$ cat src/rtl/adat_pkg.sv
// Shared types and constants for the ADAT receive path (decoder, lock supervisor, deframer).
package adat_pkg;

    typedef enum logic [1:0] {
        StHunt,
        StAcquire,
        StLocked,
        StHoldover
    } lock_state_e;

    localparam int ADAT_FRAME_BITS = 256;
    localparam int ADAT_SYNC_ZEROS = 10;

    function automatic logic [7:0] sat_inc8(input logic [7:0] value);
        return (value == 8'hFF) ? value : value + 8'd1;
    endfunction

endpackage

$ cat src/rtl/adat_slot_counter.sv
// Slot position counter: advances once per decoded bit, can be cleared or reloaded to 1,
// and sticks at MAX instead of wrapping.
module adat_slot_counter #(
    parameter int CNT_W = 9,
    parameter int MAX   = 272
) (
    input  logic             clk_x4_i,
    input  logic             rst_ni,
    input  logic             en,
    input  logic             clr,
    input  logic             load_one,
    output logic [CNT_W-1:0] cnt
);

    localparam logic [CNT_W-1:0] CNT_MAX = CNT_W'(MAX);
    localparam logic [CNT_W-1:0] CNT_ONE = CNT_W'(1);

    logic [CNT_W-1:0] cnt_reg;

    always_ff @(posedge clk_x4_i or negedge rst_ni) begin
        if (!rst_ni) begin
            cnt_reg <= '0;
        end else if (en) begin
            if (clr) begin
                cnt_reg <= '0;
            end else if (load_one) begin
                cnt_reg <= CNT_ONE;
            end else if (cnt_reg != CNT_MAX) begin
                cnt_reg <= cnt_reg + CNT_ONE;
            end
        end
    end

    assign cnt = cnt_reg;

endmodule

$ cat src/rtl/adat_frame_lock_supervisor.sv
// Frame-lock supervisor: times ADAT sync edges on decoded-bit slots, declares and drops
// lock with hysteresis, and flywheels frame boundaries across isolated missing syncs.
module adat_frame_lock_supervisor
    import adat_pkg::*;
#(
    parameter int FRAME_BITS    = ADAT_FRAME_BITS,
    parameter int LOCK_FRAMES   = 4,
    parameter int UNLOCK_FRAMES = 3,
    parameter int SLACK_BITS    = 16,
    parameter int CNT_W         = $clog2(FRAME_BITS + SLACK_BITS + 1)
) (
    input  logic             clk_x4_i,
    input  logic             rst_ni,
    input  logic             dec_tick_ni,
    input  logic             dec_data_i,
    input  logic             dec_valid_i,
    input  logic             dec_sync_i,
    output logic             locked_o,
    output logic             frame_start_o,
    output logic             bit_o,
    output logic [CNT_W-1:0] bit_idx_o,
    output logic             frame_err_o,
    output logic [7:0]       lock_loss_cnt_o
);

    localparam int GOOD_W = $clog2(LOCK_FRAMES + 1);
    localparam int BAD_W  = $clog2(UNLOCK_FRAMES + 1);

    localparam logic [CNT_W-1:0]  CNT_FRAME = CNT_W'(FRAME_BITS);
    localparam logic [CNT_W-1:0]  CNT_LIMIT = CNT_W'(FRAME_BITS + SLACK_BITS);
    localparam logic [GOOD_W-1:0] GOOD_LAST = GOOD_W'(LOCK_FRAMES - 1);
    localparam logic [BAD_W-1:0]  BAD_LAST  = BAD_W'(UNLOCK_FRAMES - 1);

    lock_state_e       state_reg;
    logic [GOOD_W-1:0] good_reg;
    logic [BAD_W-1:0]  bad_reg;
    logic              sync_prev_reg;
    logic              locked_reg;
    logic              frame_start_reg;
    logic              frame_err_reg;
    logic              bit_reg;
    logic [7:0]        lock_loss_reg;
    logic [CNT_W-1:0]  cnt;

    logic slot;
    logic sync_edge;
    logic at_frame;
    logic at_limit;
    logic in_lock;
    logic good_boundary;
    logic miss;
    logic unlock;
    logic cnt_clr;
    logic cnt_load;

    assign slot          = ~dec_tick_ni;
    assign sync_edge     = dec_sync_i & ~sync_prev_reg;
    assign at_frame      = (cnt == CNT_FRAME);
    assign at_limit      = (cnt == CNT_LIMIT);
    assign in_lock       = (state_reg == StLocked) || (state_reg == StHoldover);
    assign good_boundary = sync_edge & at_frame;
    // A locked frame is bad when the edge is off-grid or the grid expires without an edge.
    assign miss          = in_lock & (sync_edge ^ at_frame);
    assign unlock        = miss & (bad_reg == BAD_LAST);

    always_comb begin
        cnt_clr  = 1'b0;
        cnt_load = 1'b0;
        if (!dec_valid_i) begin
            cnt_clr = 1'b1;
        end else begin
            case (state_reg)
                StHunt: begin
                    cnt_load = sync_edge;
                    cnt_clr  = ~sync_edge;
                end
                StAcquire: begin
                    cnt_load = sync_edge;
                    cnt_clr  = ~sync_edge & at_limit;
                end
                default: begin
                    cnt_load = good_boundary | (miss & ~unlock);
                    cnt_clr  = unlock;
                end
            endcase
        end
    end

    adat_slot_counter #(
        .CNT_W (CNT_W),
        .MAX   (FRAME_BITS + SLACK_BITS)
    ) u_slot_counter (
        .clk_x4_i (clk_x4_i),
        .rst_ni   (rst_ni),
        .en       (slot),
        .clr      (cnt_clr),
        .load_one (cnt_load),
        .cnt      (cnt)
    );

    always_ff @(posedge clk_x4_i or negedge rst_ni) begin
        if (!rst_ni) begin
            state_reg       <= StHunt;
            good_reg        <= '0;
            bad_reg         <= '0;
            sync_prev_reg   <= 1'b0;
            locked_reg      <= 1'b0;
            frame_start_reg <= 1'b0;
            frame_err_reg   <= 1'b0;
            bit_reg         <= 1'b0;
            lock_loss_reg   <= '0;
        end else begin
            frame_start_reg <= 1'b0;
            frame_err_reg   <= 1'b0;
            if (slot) begin
                sync_prev_reg <= dec_sync_i;
                bit_reg       <= dec_data_i;
                if (!dec_valid_i) begin
                    state_reg  <= StHunt;
                    good_reg   <= '0;
                    bad_reg    <= '0;
                    locked_reg <= 1'b0;
                    if (in_lock) begin
                        lock_loss_reg <= sat_inc8(lock_loss_reg);
                    end
                end else begin
                    case (state_reg)
                        StHunt: begin
                            if (sync_edge) begin
                                state_reg <= StAcquire;
                                good_reg  <= '0;
                            end
                        end
                        StAcquire: begin
                            if (good_boundary) begin
                                if (good_reg == GOOD_LAST) begin
                                    state_reg       <= StLocked;
                                    good_reg        <= '0;
                                    bad_reg         <= '0;
                                    locked_reg      <= 1'b1;
                                    frame_start_reg <= 1'b1;
                                end else begin
                                    good_reg <= good_reg + GOOD_W'(1);
                                end
                            end else if (sync_edge) begin
                                good_reg <= '0;
                            end else if (at_limit) begin
                                state_reg <= StHunt;
                                good_reg  <= '0;
                            end
                        end
                        default: begin
                            if (good_boundary) begin
                                state_reg       <= StLocked;
                                bad_reg         <= '0;
                                frame_start_reg <= 1'b1;
                            end else if (miss) begin
                                frame_err_reg <= 1'b1;
                                if (unlock) begin
                                    state_reg     <= StHunt;
                                    bad_reg       <= '0;
                                    locked_reg    <= 1'b0;
                                    lock_loss_reg <= sat_inc8(lock_loss_reg);
                                end else begin
                                    state_reg       <= StHoldover;
                                    bad_reg         <= bad_reg + BAD_W'(1);
                                    frame_start_reg <= 1'b1;
                                end
                            end
                        end
                    endcase
                end
            end
        end
    end

    assign locked_o        = locked_reg;
    assign frame_start_o   = frame_start_reg;
    assign frame_err_o     = frame_err_reg;
    assign bit_o           = bit_reg;
    assign bit_idx_o       = cnt;
    assign lock_loss_cnt_o = lock_loss_reg;

endmodule

$ cat config.mk
export PLATFORM = ihp-sg13g2
export DESIGN_NAME = adat_frame_lock_supervisor
export DESIGN_NICKNAME = d
export VERILOG_FILES = /design/src/rtl/adat_pkg.sv /design/src/rtl/adat_slot_counter.sv /design/src/rtl/adat_frame_lock_supervisor.sv
export SDC_FILE = /design/constraint.sdc
export NUM_CORES = 1
export LEC_CHECK = 0
export BUFFER_PORTS_ARGS = -buffer_cell sg13g2_buf_4
export CORE_MARGIN = 20
export CORE_UTILIZATION = 57
export CTS_CLUSTER_DIAMETER = 40
export CTS_CLUSTER_SIZE = 7
export DETAILED_ROUTE_END_ITERATION = 8
export PLACE_DENSITY = 0.91
export SYNTH_ARGS = -nofsm -noshare
export SYNTH_HDL_FRONTEND = slang
export SYNTH_SLANG_ARGS = --single-unit
$ cat constraint.sdc
create_clock -name clk_x4_i -period 1.7 [get_ports clk_x4_i]
set_input_delay 0.34 -clock clk_x4_i [delete_from_list [all_inputs] [get_ports clk_x4_i]]
set_output_delay 0.34 -clock clk_x4_i [all_outputs]
set_load 0.1 [all_outputs]
# After elaboration in Yosys (flattened, before gate mapping)
# Index checks and enable logic that the tools add are counted.
dict set report word_totals {
  wordCells 121
  mem_bits_rw 0
  in_bits 6
  mem_bits_ro 0
  out_inout_bits 21
  n_memories 0
  register_bits 29
  latch_bits 0
}
dict set report classes {
  add_sub_neg 4
  eq_ne 26
  div_mod_pow 0
  mul 0
  shift 0
  n_mux 58
  n_bitwise 12
  n_reduce_logical 11
  magnitude_cmp 0
}
# cell count
set ops {}
lappend ops {{$mux 8} 7}
lappend ops {{$mux 2} 15}
lappend ops {{$mux 9} 3}
lappend ops {{$mux 1} 21}
lappend ops {{$eq 9x9->1 const B} 2}
lappend ops {{$mux 3} 6}
lappend ops {{$ne 4x4->1 const B} 3}
lappend ops {{$reduce_and 6->1} 2}
lappend ops {{$add 9x1->9 const B} 1}
lappend ops {{$ne 3x1->1 const B} 3}
lappend ops {{$ne 3x3->1 const B} 3}
lappend ops {{$ne 9x9->1 const B} 1}
lappend ops {{$add 8x1->8 const B} 1}
lappend ops {{$eq 8x8->1 const B} 1}
lappend ops {{$pmux 2 s2} 2}
lappend ops {{$reduce_and 7->1} 1}
lappend ops {{$and 1x1->1} 6}
lappend ops {{$eq 2x2->1 const B} 3}
lappend ops {{$ne 2x2->1 const B} 3}
lappend ops {{$pmux 1 s2} 3}
lappend ops {{$pmux 3 s2} 1}
lappend ops {{$ne 5x1->1 const B} 1}
lappend ops {{$ne 5x5->1 const B} 1}
lappend ops {{$reduce_and 5->1} 1}
lappend ops {{16 further kinds} 20}

# Logic depth before layout (Yosys ltp)
# Gate-level depths: netlist of the first run.
dict set report depth {
  ltp_word 12
  ltp_mapped 8
  depth_no_buf 6
}

# Hierarchy
# A second synthesis of the first run with hierarchy kept.
dict set report hier_totals {
  hier_cells 212
  area_unflattened_um2 3225.9
}
# module cells_per_inst n_inst area_each_um2 seq_area_each_um2
set modules_own_cells {}
lappend modules_own_cells {adat_frame_lock_supervisor 154 1 2309.6 979.8}
lappend modules_own_cells {adat_slot_counter 58 1 916.3 440.9}

# Least setup slack after synthesis of the first run
# OpenSTA, ideal clock, no wires.
dict set report synth_path {
  kind {reg-to-reg}
  startpoint {reg u_slot_counter.cnt_reg[0], in the netlist u_slot_counter.cnt[0]}
  endpoint {reg lock_loss_reg[5], in the netlist lock_loss_cnt_o[5]}
  synth_period_minus_slack_ns 1.764
  setup_time_ns 0.124
  slack_ns -0.064
  arrival_time_ns 1.640
  path_buffers 1
  required_time_ns 1.576
  path_stages_with_launch 8
  path_cell_list {dfrbpq_1 > or4_1 > nor4_2 > xnor2_1 > a21o_1 > buf_8 > nand4_1 > mux2_1}
}
dict set report synth_via {
  elab_chain_cells 6
  elab_cells_between_ends 9
  classes_between {eq/ne: 4; bitwise: 4; reduce/logical: 1}
}
# item line
set synth_lines {}
lappend synth_lines {{start, declared} adat_slot_counter.sv:18} ;# logic [CNT_W-1:0] cnt_reg;
lappend synth_lines {{start signal, assigned} adat_slot_counter.sv:29} ;# cnt_reg <= cnt_reg + CNT_ONE;
lappend synth_lines {{$eq 9x9->1 (*)} adat_frame_lock_supervisor.sv:58} ;# assign at_frame = (cnt == CNT_FRAME);
lappend synth_lines {{$xor 1x1->1} adat_frame_lock_supervisor.sv:63} ;# assign miss = in_lock & (sync_edge ^ at_frame);
lappend synth_lines {{$and 1x1->1} adat_frame_lock_supervisor.sv:63}
lappend synth_lines {{$and 1x1->1} adat_frame_lock_supervisor.sv:64} ;# assign unlock = miss & (bad_reg == BAD_LAST);
lappend synth_lines {{$ne 2x1->1 (no source line)} --}
lappend synth_lines {{$reduce_and 6->1 (no source line) (*)} --}
lappend synth_lines {{end signal, assigned} adat_frame_lock_supervisor.sv:124} ;# lock_loss_reg <= sat_inc8(lock_loss_reg);
lappend synth_lines {{end signal, assigned} adat_frame_lock_supervisor.sv:163} ;# lock_loss_reg <= sat_inc8(lock_loss_reg);
lappend synth_lines {{end, declared} adat_frame_lock_supervisor.sv:42} ;# logic [7:0] lock_loss_reg;
# Mark *: on every way between the ends. The rest lies on a longest branch, timed or not.
# A chain may end at the register's enable or synchronous reset.

# Worst setup path in the final report of the first run
dict set report layout_path {
  startpoint {reg u_slot_counter.cnt_reg[1], in the netlist u_slot_counter.cnt[1]}
  endpoint {reg lock_loss_reg[6], in the netlist lock_loss_cnt_o[6]}
}
# The elaborated chain is that of the path after synthesis.

==> results of run 1 <==
[synthesized netlist by cell type, types with 2 or more instances]
master / n / area (µm²)
sg13g2_nor2_1: 8 / 58.1
sg13g2_dfrbpq_1: 29 / 1420
sg13g2_and2_1: 2 / 18.1
sg13g2_nand3_1: 9 / 81.6
sg13g2_nor3_1: 9 / 81.6
sg13g2_and4_1: 4 / 58.1
sg13g2_mux2_1: 7 / 127
sg13g2_nand2_1: 12 / 87.1
sg13g2_a21oi_1: 10 / 90.7
sg13g2_xnor2_1: 5 / 72.6
sg13g2_inv_1: 12 / 65.3
sg13g2_a21o_1: 12 / 152
sg13g2_or2_1: 3 / 27.2
sg13g2_nor2b_1: 9 / 81.6
sg13g2_o21ai_1: 17 / 154
sg13g2_nand4_1: 4 / 43.5
sg13g2_and3_1: 5 / 63.5
sg13g2_buf_1: 5 / 36.3
sg13g2_nor4_1: 8 / 87.1
sg13g2_nand2b_1: 8 / 72.6
[layout make-up]
class	instances	area, µm²
clock inverter	3	16.3
multi-input combinational	137	1430
timing repair buffer	41	488
sequential	29	1430
clock buffer	13	160
inverter	12	65.3
fill	234	1310
[how the worst min path moves through the flow]
stage / end / slack, ns / start / depth (start not counted)
after global routing: bit_o / 0.30 / dec_data_i / 2
after global placement: good_reg[2] / 0.28 / good_reg[2] / 2
final: good_reg[2] / 0.29 / good_reg[2] / 2
after detailed placement: good_reg[2] / 0.28 / good_reg[2] / 2
after floorplan: good_reg[2] / 0.26 / good_reg[2] / 2
after CTS: good_reg[2] / 0.29 / good_reg[2] / 2
[critical path, cell delays in order (launching register included)]
cell and delay [ns]:
sg13g2_dfrbpq_2 0.22, sg13g2_or4_1 0.25, sg13g2_nor4_2 0.19, sg13g2_xnor2_1 0.14
sg13g2_a21o_1 0.22, sg13g2_nand3_1 0.16, sg13g2_mux2_1 0.17
[report_power, final]
group / total [mW] / switching [mW] / internal (mW)
Combinational: 0.190 / 0.120 / 0.0701
Clock: 0.390 / 0.165 / 0.225
Sequential: 0.966 / 0.0177 / 0.948
[layer usage]
layer | track usage (%) | part of all wire [%]
Metal2 | 17.4 | 52
Metal3 | 9.52 | 44
Metal4 | 0 | 3.7
Metal5 | 0 | 0
[cell usage in the layout, fill, tap and decap left out, types with 2 or more instances in the layout]
master           netlist  layout
sg13g2_nor4_1          8       8
sg13g2_mux2_1          7       7
sg13g2_buf_4           0      35
sg13g2_nor2_1          8       8
sg13g2_dfrbpq_1       29      25
sg13g2_buf_1           5      18
sg13g2_a21o_1         12      12
sg13g2_nand4_1         4       4
sg13g2_dfrbpq_2        0       4
sg13g2_o21ai_1        17      17
sg13g2_and2_1          2       2
sg13g2_and3_1          5       5
sg13g2_inv_1          12      15
sg13g2_nand3_1         9       9
sg13g2_and4_1          4       4
sg13g2_a21oi_1        10      10
sg13g2_nand2b_1        8       8
sg13g2_nor3_1          9       9
sg13g2_xnor2_1         5       5
sg13g2_nand2_1        12      12
sg13g2_or2_1           3       3
sg13g2_nor2b_1         9       9
[logic make-up after synthesis]
group | share of synthesized area (%)
AO/OA/AOI/OAI | 13.7
XOR/XNOR | 2.93
buffers and inverters | 4.20
flip-flops | 47.7
multiplexers | 4.27
AND/OR/NAND/NOR | 27.2
[stage by stage]
| step | worst slack [ns] | utilization (%) |
|---|---|---|
| 4_1_cts | 0.257 | 73.3 |
| 6_report | 0.235 | 73.3 |
| 5_1_grt | 0.135 | 73.3 |
| 3_3_place_gp | 0.290 | 69.7 |
| 2_1_floorplan | 0.0213 | - |
| 3_5_place_dp | 0.234 | 69.7 |
==> flow_results.xml, run 1 <==
<?xml version="1.0" encoding="UTF-8"?>
<metrics>
  <group name="setup_path">
    <metric name="setup.reg_to_reg.worst_slack" unit="ns">0.24</metric>
    <metric name="category_of_the_worst_setup_path_capture_point" unit="">flop</metric>
    <metric name="critPathRequiredTime" unit="ns">1.80</metric>
    <metric name="timing.critical_path.from_type" unit="">flop</metric>
    <metric name="cp.arrival" unit="ns">1.56</metric>
    <metric name="timing.reg2reg.worst_path_depth" unit="">6</metric>
    <metric name="critPathCapture" unit="">lock_loss_cnt_o[6]</metric>
    <metric name="reg2reg_from" unit="">u_slot_counter.cnt[1]</metric>
    <metric name="timing_worst_setup_path_type" unit="">reg -&gt; reg</metric>
    <metric name="regToRegEndpoint" unit="">lock_loss_cnt_o[6]</metric>
    <metric name="critPathMaxFanout" unit="">8</metric>
    <metric name="timing.critical_path.from" unit="">u_slot_counter.cnt[1]</metric>
  </group>
  <group name="global_routing">
    <metric name="number_of_global_route_vias_before_repair" unit="">1522</metric>
    <metric name="grt-ovfl-total" unit="">0</metric>
    <metric name="grt_antenna_before_repair" unit="">0</metric>
    <metric name="grt_pass1_wl" unit="µm">8910</metric>
    <metric name="grt_util_all_layers" unit="%">6.47</metric>
    <metric name="grt_start_max_net_pins" unit="">9</metric>
  </group>
  <group name="floorplan">
    <metric name="nWellTaps" unit="">0</metric>
    <metric name="num_rows" unit="">18</metric>
    <metric name="die_width" unit="µm">112</metric>
    <metric name="floorplan.initialDensity" unit="%">60.8</metric>
    <metric name="core-area" unit="µm²">4900</metric>
    <metric name="design.portCount" unit="">27</metric>
    <metric name="fp.dieArea" unit="µm²">12600</metric>
    <metric name="die_y" unit="µm">112</metric>
  </group>
  <group name="detailed_routing">
    <metric name="wl_metal3" unit="µm">2330</metric>
    <metric name="wirelength" unit="µm">5310</metric>
    <metric name="vias" unit="">1488</metric>
    <metric name="dr.pass1.iters" unit="">4</metric>
    <metric name="wl_metal2" unit="µm">2790</metric>
    <metric name="route.detailed.wl_per_inst" unit="µm">22.6</metric>
    <metric name="final_antenna_net_count" unit="">0</metric>
    <metric name="drt_iter0_markers" unit="">135</metric>
    <metric name="wl_metal4" unit="µm">195</metric>
    <metric name="post_drt_via_cell_ratio" unit="">6.33</metric>
    <metric name="route.detailed.drc" unit="">0</metric>
  </group>
  <group name="placed_design">
    <metric name="portBuffers" unit="">26</metric>
    <metric name="gp_congestion" unit="">0.494</metric>
    <metric name="hpwl" unit="µm">4190</metric>
    <metric name="dp.cells" unit="">219</metric>
    <metric name="dpl_cell_area" unit="µm²">3410</metric>
  </group>
  <group name="cts">
    <metric name="number_of_buffers_inserted_by_post_cts_setup_repair" unit="">0</metric>
    <metric name="sinks_on_clock_net" unit="">29</metric>
    <metric name="clock_tree.htree_level_count" unit="">3</metric>
    <metric name="number_of_gates_given_a_new_drive_strength_after_cts" unit="">0</metric>
    <metric name="insertion_delay" unit="ns">0.22</metric>
    <metric name="cts_hold_buffers" unit="">0</metric>
    <metric name="cts_max_path_buffers" unit="">2</metric>
    <metric name="num_cts_buffers" unit="">9</metric>
    <metric name="cts_tree" unit="">built</metric>
    <metric name="clock_tree.root_cell" unit="">sg13g2_buf_4</metric>
    <metric name="clkSlewWorstSetupHoldPaths" unit="ns">0.04</metric>
  </group>
  <group name="cells_and_area">
    <metric name="antenna-diode-count" unit="">0</metric>
    <metric name="finalInstanceArea" unit="µm²">3590</metric>
    <metric name="syn2layout_area_growth" unit="%">20.5</metric>
    <metric name="final_nets" unit="">236</metric>
    <metric name="drive_gt1_share" unit="%">17.4</metric>
    <metric name="largest_reg_flops" unit="">9</metric>
    <metric name="finalNonFillerCells" unit="">235</metric>
  </group>
  <group name="sta">
    <metric name="whs" unit="ns">0.287</metric>
    <metric name="final-setup-viol-count" unit="">0</metric>
    <metric name="totalNegativeSetupSlack" unit="ns">0</metric>
    <metric name="finalCritPeriodShare" unit="%">86.2</metric>
    <metric name="finClkSkew" unit="ns">0.00516</metric>
    <metric name="rsz0062_at_grt" unit="">false</metric>
    <metric name="min_period" unit="ns">1.46</metric>
    <metric name="max_fanout_violation_count" unit="">0</metric>
    <metric name="report.final.slew_viol_count" unit="">0</metric>
    <metric name="clock.fmax" unit="MHz">683</metric>
    <metric name="finalHoldViolCount" unit="">0</metric>
    <metric name="slew-limit-headroom" unit="%">88.8</metric>
    <metric name="worst_slew_pin_slew" unit="ns">0.282</metric>
  </group>
  <group name="synthesis">
    <metric name="synthesis.instances" unit="">184</metric>
    <metric name="synth.avg_cell_area" unit="µm²">16.2</metric>
    <metric name="yosysSeqAreaShare" unit="%">47.7</metric>
    <metric name="yosys.cell_types.count" unit="">26</metric>
    <metric name="mappedNetlistNets" unit="">190</metric>
    <metric name="synth-seq-cells" unit="">29</metric>
    <metric name="yosys_warnings" unit="">1</metric>
    <metric name="synthFlopType" unit="">sg13g2_dfrbpq_1</metric>
    <metric name="syn_area" unit="µm²">2980</metric>
  </group>
  <group name="power">
    <metric name="powerDensity" unit="nW/µm²">431</metric>
    <metric name="final_total_pwr" unit="mW">1.55</metric>
    <metric name="vdd_drop_max" unit="mV">4.73</metric>
    <metric name="cellLeakagePower" unit="nW">103</metric>
  </group>
  <group name="min_path">
    <metric name="hold_path_class" unit="">reg -&gt; reg</metric>
  </group>
  <group name="flow_run">
    <metric name="maxCapViolCount" unit="">0</metric>
  </group>
  <group name="run_status">
    <metric name="result_of_the_run" unit="">complete, no violations</metric>
  </group>
</metrics>
Power figures use the tool's default switching activity.
==> run 2: changes to the inputs <==
--- a/config.mk
+++ b/config.mk
@@ -8,4 +8,7 @@
 export BUFFER_PORTS_ARGS = -buffer_cell sg13g2_buf_4
+export CELL_PAD_IN_SITES_DETAIL_PLACEMENT = 1
+export CELL_PAD_IN_SITES_GLOBAL_PLACEMENT = 2
+export CORE_ASPECT_RATIO = 0.5
 export CORE_MARGIN = 20
-export CORE_UTILIZATION = 57
+export CORE_UTILIZATION = 37
 export CTS_CLUSTER_DIAMETER = 40
@@ -13,3 +16,3 @@
 export DETAILED_ROUTE_END_ITERATION = 8
-export PLACE_DENSITY = 0.91
+export PLACE_DENSITY = 0.9
 export SYNTH_ARGS = -nofsm -noshare
==> constraint.sdc (replaced) <==
create_clock -name clk_x4_i -period 1.7 [get_ports clk_x4_i]
set_input_delay 0.085 -clock clk_x4_i [delete_from_list [all_inputs] [get_ports clk_x4_i]]
set_output_delay 0.085 -clock clk_x4_i [all_outputs]
set_load 0.1 [all_outputs]
==> run 2 against run 1 <==
Worst hold slack got worse by 0.23 ns. Largest cell class unchanged. Design area fell by 0.46%. Register-to-register slack got worse by 0.04 ns. Clock skew rose by 0.0056 ns. Clock power rose by 2%. Sequential cell count did not move. Global-route usage fell by 1.1 points. Clock-buffer cell count fell by 1. First-iteration DRC count fell by 25%. Maximum frequency fell by 2.4%. Non-clock buffer count fell by 2. Die area rose by 37%.
==> flow_results.xml, run 2 (synthesis gave the netlist of run 1 again) <==
<?xml version="1.0" encoding="UTF-8"?>
<metrics>
  <group name="cts">
    <metric name="insertion_delay" unit="ns">0.23</metric>
    <metric name="clock_tree.htree_level_count" unit="">3</metric>
    <metric name="sinks_on_clock_net" unit="">29</metric>
    <metric name="cts_tree" unit="">built</metric>
    <metric name="clock_tree.root_cell" unit="">sg13g2_buf_4</metric>
    <metric name="num_cts_buffers" unit="">9</metric>
    <metric name="clkSlewWorstSetupHoldPaths" unit="ns">0.04</metric>
    <metric name="cts_max_path_buffers" unit="">2</metric>
  </group>
  <group name="sta">
    <metric name="setup_slack" unit="ns">0.199</metric>
    <metric name="max_fanout_violation_count" unit="">0</metric>
    <metric name="rsz0062_at_grt" unit="">false</metric>
    <metric name="worst_slew_pin_slew" unit="ns">0.305</metric>
    <metric name="slew-limit-headroom" unit="%">87.8</metric>
    <metric name="min_period" unit="ns">1.50</metric>
    <metric name="finalHoldViolCount" unit="">0</metric>
    <metric name="final-setup-viol-count" unit="">0</metric>
    <metric name="finalCritPeriodShare" unit="%">88.3</metric>
    <metric name="clock.fmax" unit="MHz">666</metric>
    <metric name="finClkSkew" unit="ns">0.0107</metric>
    <metric name="totalNegativeSetupSlack" unit="ns">0</metric>
    <metric name="report.final.slew_viol_count" unit="">0</metric>
  </group>
  <group name="cells_and_area">
    <metric name="most-common-layout-cells" unit="">sg13g2_buf_4 (35), sg13g2_dfrbpq_1 (25), sg13g2_o21ai_1 (17)</metric>
    <metric name="syn2layout_area_growth" unit="%">20.0</metric>
    <metric name="drive_gt1_share" unit="%">17.7</metric>
    <metric name="most_frequent_standard_cell_in_the_layout_excluding_fill_and_tap_cells" unit="">sg13g2_buf_4</metric>
    <metric name="largest_reg_flops" unit="">9</metric>
    <metric name="num-fill-cells" unit="">529</metric>
    <metric name="fin_util" unit="%">46.8</metric>
    <metric name="finalNonFillerCells" unit="">232</metric>
    <metric name="antenna-diode-count" unit="">0</metric>
    <metric name="final_nets" unit="">234</metric>
  </group>
  <group name="setup_path">
    <metric name="cpPeakStageDelay" unit="ns">0.25</metric>
    <metric name="critical_path.slowest_cell" unit="">sg13g2_or4_1</metric>
    <metric name="timing_worst_setup_path_type" unit="">reg -&gt; reg</metric>
    <metric name="timing.reg2reg.worst_path_depth" unit="">7</metric>
    <metric name="largest_delay_share_family_worst_path" unit="">simple AND/OR/NAND/NOR gates</metric>
    <metric name="cp_num_cells" unit="">7</metric>
    <metric name="timing.critical_path.from" unit="">u_slot_counter.cnt[1]</metric>
    <metric name="cp.arrival" unit="ns">1.62</metric>
    <metric name="critPathRequiredTime" unit="ns">1.81</metric>
    <metric name="crit_path_cell_trace" unit="">or4_1 -&gt; nor4_2 -&gt; buf_1 -&gt; nor2_1 -&gt; nor3_1 -&gt; o21ai_1 -&gt; a21o_1</metric>
    <metric name="regToRegEndpoint" unit="">locked_o</metric>
    <metric name="critPathCapture" unit="">locked_o</metric>
    <metric name="timing.critical_path.from_type" unit="">flop</metric>
    <metric name="critPathMaxFanout" unit="">8</metric>
    <metric name="worst-path-buf-inv" unit="">1</metric>
    <metric name="reg2reg_from" unit="">u_slot_counter.cnt[1]</metric>
    <metric name="category_of_the_worst_setup_path_capture_point" unit="">flop</metric>
    <metric name="setup.reg_to_reg.worst_slack" unit="ns">0.20</metric>
  </group>
  <group name="floorplan">
    <metric name="num_rows" unit="">16</metric>
    <metric name="core-area" unit="µm²">7640</metric>
    <metric name="nWellTaps" unit="">0</metric>
    <metric name="die_y" unit="µm">103</metric>
    <metric name="design.portCount" unit="">27</metric>
    <metric name="floorplan.initialDensity" unit="%">39.0</metric>
    <metric name="fp.dieArea" unit="µm²">17300</metric>
    <metric name="die_width" unit="µm">167</metric>
  </group>
  <group name="global_routing">
    <metric name="grt_antenna_before_repair" unit="">0</metric>
    <metric name="grt_start_max_net_pins" unit="">9</metric>
    <metric name="grt_pass1_wl" unit="µm">10500</metric>
    <metric name="grt-ovfl-total" unit="">0</metric>
    <metric name="number_of_global_route_vias_before_repair" unit="">1702</metric>
    <metric name="grt_util_all_layers" unit="%">5.34</metric>
  </group>
  <group name="detailed_routing">
    <metric name="final_antenna_net_count" unit="">0</metric>
    <metric name="vias" unit="">1505</metric>
    <metric name="route.detailed.wl_per_inst" unit="µm">26.7</metric>
    <metric name="route.detailed.drc" unit="">0</metric>
    <metric name="dr.pass1.iters" unit="">4</metric>
    <metric name="post_drt_via_cell_ratio" unit="">6.49</metric>
    <metric name="drt_iter0_markers" unit="">101</metric>
    <metric name="wirelength" unit="µm">6190</metric>
  </group>
  <group name="power">
    <metric name="clock_power_share" unit="%">25.6</metric>
    <metric name="final_total_pwr" unit="mW">1.56</metric>
    <metric name="power.sequential.fraction" unit="%">62.1</metric>
    <metric name="power_report.internal_total" unit="mW">1.24</metric>
    <metric name="power_switching_share" unit="%">20.6</metric>
    <metric name="pwr-share-comb" unit="%">12.3</metric>
    <metric name="power.net_switching" unit="mW">0.320</metric>
    <metric name="powerDensity" unit="nW/µm²">435</metric>
    <metric name="vdd_drop_max" unit="mV">2.96</metric>
    <metric name="cellLeakagePower" unit="nW">251</metric>
  </group>
  <group name="min_path">
    <metric name="hold_path_class" unit="">in -&gt; reg</metric>
    <metric name="min_delay_path_depth" unit="">2</metric>
    <metric name="holdCritStartpoint" unit="">dec_data_i</metric>
  </group>
  <group name="placed_design">
    <metric name="gp_congestion" unit="">0.506</metric>
    <metric name="detailedPlace.worstSlack" unit="ns">0.221</metric>
    <metric name="dp.cells" unit="">217</metric>
    <metric name="hpwl" unit="µm">4730</metric>
    <metric name="portBuffers" unit="">26</metric>
  </group>
  <group name="flow_run">
    <metric name="maxCapViolCount" unit="">0</metric>
  </group>
  <group name="run_status">
    <metric name="result_of_the_run" unit="">complete, no violations</metric>
  </group>
</metrics>
-- run 2: cell types whose count changed in the layout (fill, tap and decap cells not counted) --
cell	previous run	this run
sg13g2_nor3_1	9	8
sg13g2_buf_1	18	16
sg13g2_nor3_2	0	1
sg13g2_buf_2	1	0
-- run 2: metal layers --
| metal | track usage, % | wire length, µm | up-vias |
|---|---|---|---|
| Metal3 | 8.64 | 2720 | 19 |
| Metal4 | 0 | 81 | 0 |
| Metal1 | - | - | 765 |
| Metal5 | 0 | 0 | - |
| Metal2 | 13.3 | 3380 | 721 |
-- run 2: metrics by stage --
| step | area, µm² | hold WS (ns) |
|---|---|---|
| after floorplan | 2980 | 0.182 |
| after global placement | 3400 | 0.277 |
| after detailed placement | 3400 | 0.276 |
| after CTS | 3570 | 0.0411 |
| after global routing | 3570 | 0.0361 |
| final | 3570 | 0.0538 |
-- run 2: worst register-to-register path: stages, from the launching register on --
cell and delay [ns]:
sg13g2_dfrbpq_2 0.22, sg13g2_or4_1 0.25, sg13g2_nor4_2 0.20, sg13g2_buf_1 0.19, sg13g2_nor2_1 0.09, sg13g2_nor3_1 0.23, sg13g2_o21ai_1 0.09, sg13g2_a21o_1 0.13
-- run 2: layout make-up --
cell class / count / area (µm²) / area share (%)
Clock buffer: 12 / 152 / 4.27
Multi-Input combinational cell: 137 / 1440 / 40.3
Sequential cell: 29 / 1430 / 40.0
Clock inverter: 3 / 16.3 / 0.457
Timing Repair Buffer: 39 / 472 / 13.2
Inverter: 12 / 65.3 / 1.83
-- run 2: how the worst min path moves through the flow --
stage                         endpoint  slack, ns
after global routing      state_reg[0]       0.04
after CTS                        bit_o       0.04
after detailed placement   good_reg[2]       0.28
after global placement     good_reg[2]       0.28
after floorplan             bad_reg[0]       0.18
final                            bit_o       0.05
-- run 2: power by group through the flow --
| stage | clock network, mW | logic (mW) | registers [mW] |
|---|---|---|---|
| 6_report | 0.398 | 0.192 | 0.966 |
| 5_1_grt | 0.450 | 0.209 | 0.968 |
| 4_1_cts | 0.414 | 0.192 | 0.967 |
| 3_5_place_dp | 0 | 0.192 | 0.977 |
| 3_3_place_gp | 0 | 0.187 | 0.976 |
| 2_1_floorplan | 0 | 0.101 | 1.01 |
-- run 2: repair_timing --
action	CTS	global route
gates resized for setup	0	1
hold buffers	0	0
hold endpoints to repair	0	0
setup buffers	0	0
endpoints found under the setup margin	0	1
==> run 3: changes to the inputs <==
- PLACE_DENSITY: 0.9 -> not set
- PLACE_DENSITY_LB_ADDON: not set -> 0.05
- REMOVE_ABC_BUFFERS: not set -> 1
==> run 3 against run 2 <==
Clock skew decreased by 0.0074 ns. Combinational power rose by 4%. Critical path depth fell by 1. Register-to-register slack worse by 0.03 ns.
==> flow_results.xml, run 3 (synthesis gave the netlist of run 1 again) <==
<?xml version="1.0" encoding="UTF-8"?>
<metrics>
  <group name="detailed_routing">
    <metric name="wl_metal3" unit="µm">3240</metric>
    <metric name="post_drt_via_cell_ratio" unit="">6.40</metric>
    <metric name="wl_metal4" unit="µm">6</metric>
    <metric name="wirelength" unit="µm">6450</metric>
    <metric name="vias" unit="">1484</metric>
    <metric name="route.detailed.wl_per_inst" unit="µm">27.8</metric>
    <metric name="dr.pass1.iters" unit="">4</metric>
    <metric name="final_antenna_net_count" unit="">0</metric>
    <metric name="drt_iter0_markers" unit="">70</metric>
    <metric name="route.detailed.drc" unit="">0</metric>
    <metric name="wl_metal2" unit="µm">3200</metric>
  </group>
  <group name="global_routing">
    <metric name="grt-ovfl-total" unit="">0</metric>
    <metric name="grt_util_all_layers" unit="%">5.40</metric>
    <metric name="grt_start_max_net_pins" unit="">9</metric>
    <metric name="grt_antenna_before_repair" unit="">0</metric>
    <metric name="grt_pass1_wl" unit="µm">10400</metric>
    <metric name="number_of_global_route_vias_before_repair" unit="">1588</metric>
  </group>
  <group name="power">
    <metric name="clock_power_share" unit="%">24.5</metric>
    <metric name="power_switching_share" unit="%">21.1</metric>
    <metric name="cellLeakagePower" unit="nW">252</metric>
    <metric name="power_report.internal_total" unit="mW">1.22</metric>
    <metric name="vdd_drop_max" unit="mV">5.21</metric>
    <metric name="power.sequential.fraction" unit="%">62.6</metric>
    <metric name="pwr-share-comb" unit="%">13.0</metric>
    <metric name="powerDensity" unit="nW/µm²">434</metric>
    <metric name="final_total_pwr" unit="mW">1.54</metric>
    <metric name="power.net_switching" unit="mW">0.326</metric>
  </group>
  <group name="setup_path">
    <metric name="category_of_the_worst_setup_path_capture_point" unit="">flop</metric>
    <metric name="timing.critical_path.from_type" unit="">flop</metric>
    <metric name="regToRegEndpoint" unit="">lock_loss_cnt_o[5]</metric>
    <metric name="critPathMaxFanout" unit="">8</metric>
    <metric name="timing.reg2reg.worst_path_depth" unit="">6</metric>
    <metric name="cp.arrival" unit="ns">1.64</metric>
    <metric name="timing_worst_setup_path_type" unit="">reg -&gt; reg</metric>
    <metric name="reg2reg_from" unit="">u_slot_counter.cnt[1]</metric>
    <metric name="critPathRequiredTime" unit="ns">1.81</metric>
    <metric name="setup.reg_to_reg.worst_slack" unit="ns">0.17</metric>
  </group>
  <group name="cells_and_area">
    <metric name="most-common-layout-cells" unit="">sg13g2_buf_4 (35), sg13g2_dfrbpq_1 (29), sg13g2_o21ai_1 (17)</metric>
    <metric name="fin_util" unit="%">46.6</metric>
    <metric name="most_frequent_standard_cell_in_the_layout_excluding_fill_and_tap_cells" unit="">sg13g2_buf_4</metric>
    <metric name="largest_reg_flops" unit="">9</metric>
    <metric name="final_nets" unit="">237</metric>
    <metric name="finalNonFillerCells" unit="">232</metric>
    <metric name="antenna-diode-count" unit="">0</metric>
    <metric name="syn2layout_area_growth" unit="%">19.5</metric>
    <metric name="drive_gt1_share" unit="%">15.5</metric>
  </group>
  <group name="sta">
    <metric name="setup_slack" unit="ns">0.169</metric>
    <metric name="clock.fmax" unit="MHz">653</metric>
    <metric name="slew-limit-headroom" unit="%">88.0</metric>
    <metric name="finalHoldViolCount" unit="">0</metric>
    <metric name="min_period" unit="ns">1.53</metric>
    <metric name="finClkSkew" unit="ns">0.00335</metric>
    <metric name="totalNegativeSetupSlack" unit="ns">0</metric>
    <metric name="max_fanout_violation_count" unit="">0</metric>
    <metric name="worst_slew_pin_slew" unit="ns">0.300</metric>
    <metric name="rsz0062_at_grt" unit="">false</metric>
    <metric name="final-setup-viol-count" unit="">0</metric>
    <metric name="report.final.slew_viol_count" unit="">0</metric>
    <metric name="finalCritPeriodShare" unit="%">90.0</metric>
  </group>
  <group name="cts">
    <metric name="insertion_delay" unit="ns">0.23</metric>
    <metric name="clock_tree.htree_level_count" unit="">3</metric>
    <metric name="cts_max_path_buffers" unit="">2</metric>
    <metric name="number_of_buffers_inserted_by_post_cts_setup_repair" unit="">0</metric>
    <metric name="number_of_gates_given_a_new_drive_strength_after_cts" unit="">0</metric>
    <metric name="clock_tree.root_cell" unit="">sg13g2_buf_4</metric>
    <metric name="cts_tree" unit="">built</metric>
    <metric name="sinks_on_clock_net" unit="">29</metric>
    <metric name="cts_hold_buffers" unit="">0</metric>
    <metric name="clkSlewWorstSetupHoldPaths" unit="ns">0.04</metric>
    <metric name="num_cts_buffers" unit="">9</metric>
  </group>
  <group name="floorplan">
    <metric name="core-area" unit="µm²">7640</metric>
    <metric name="fp.dieArea" unit="µm²">17300</metric>
    <metric name="design.portCount" unit="">27</metric>
    <metric name="die_width" unit="µm">167</metric>
    <metric name="nWellTaps" unit="">0</metric>
    <metric name="die_y" unit="µm">103</metric>
    <metric name="num_rows" unit="">16</metric>
    <metric name="floorplan.initialDensity" unit="%">39.0</metric>
  </group>
  <group name="min_path">
    <metric name="whs_endpoint" unit="">bit_o</metric>
    <metric name="hold_path_class" unit="">in -&gt; reg</metric>
    <metric name="min_delay_path_depth" unit="">2</metric>
    <metric name="holdCritStartpoint" unit="">dec_data_i</metric>
  </group>
  <group name="placed_design">
    <metric name="hpwl" unit="µm">4940</metric>
    <metric name="detailedPlace.worstSlack" unit="ns">0.199</metric>
    <metric name="portBuffers" unit="">26</metric>
    <metric name="dp.cells" unit="">220</metric>
    <metric name="gp_congestion" unit="">0.506</metric>
  </group>
  <group name="flow_run">
    <metric name="maxCapViolCount" unit="">0</metric>
  </group>
  <group name="run_status">
    <metric name="result_of_the_run" unit="">complete, no violations</metric>
  </group>
</metrics>
run 3: area by class of cell:
class | count | area, µm²
Multi-Input combinational cell | 137 | 1430
Clock buffer | 9 | 131
Sequential cell | 29 | 1420
Timing Repair Buffer | 42 | 494
Inverter | 12 | 65.3
Clock inverter | 3 | 16.3
Fill cell | 534 | 4080
run 3: through the flow:
| stage | hold slack (ns) | area, µm² |
|---|---|---|
| 6_report | 0.0516 | 3560 |
| 5_1_grt | 0.0323 | 3560 |
| 4_1_cts | 0.0436 | 3560 |
| 3_5_place_dp | 0.278 | 3410 |
| 3_3_place_gp | 0.268 | 3410 |
| 2_1_floorplan | 0.182 | 2920 |
run 3: worst max-delay path, stage by stage (launching register included):
cell and delay, ns:
sg13g2_dfrbpq_1 0.24, sg13g2_or4_1 0.26, sg13g2_nor4_2 0.19, sg13g2_xnor2_1 0.15, sg13g2_a21o_1 0.23, sg13g2_nand4_1 0.17
sg13g2_mux2_1 0.17
run 3: worst max-delay path by stage:
stage / from / end / slack (ns) / depth (start not counted)
4_1_cts: u_slot_counter.cnt[1] / lock_loss_cnt_o[5] / 0.15 / 6
3_3_place_gp: u_slot_counter.cnt[1] / u_slot_counter.cnt[8] / 0.27 / 7
5_1_grt: u_slot_counter.cnt[1] / lock_loss_cnt_o[5] / 0.02 / 6
6_report: u_slot_counter.cnt[1] / lock_loss_cnt_o[5] / 0.17 / 6
2_1_floorplan: u_slot_counter.cnt[0] / lock_loss_cnt_o[5] / -0.07 / 6
3_5_place_dp: u_slot_counter.cnt[1] / lock_loss_cnt_o[5] / 0.20 / 6
run 3: power by group through the flow:
stage               sequential, mW  clock, mW  combinational, mW
floorplan                     1.00          0             0.0928
finish                       0.966      0.378              0.200
CTS                          0.965      0.390              0.202
global route                 0.966      0.427              0.222
global placement             0.976          0              0.199
detailed placement           0.975          0              0.200
run 3: metal layers:
layer / GRT usage [%] / share of wire [%]
Metal2: 12.3 / 50
Metal3: 9.60 / 50
Metal5: 0 / 0
Metal4: 0 / 0.093
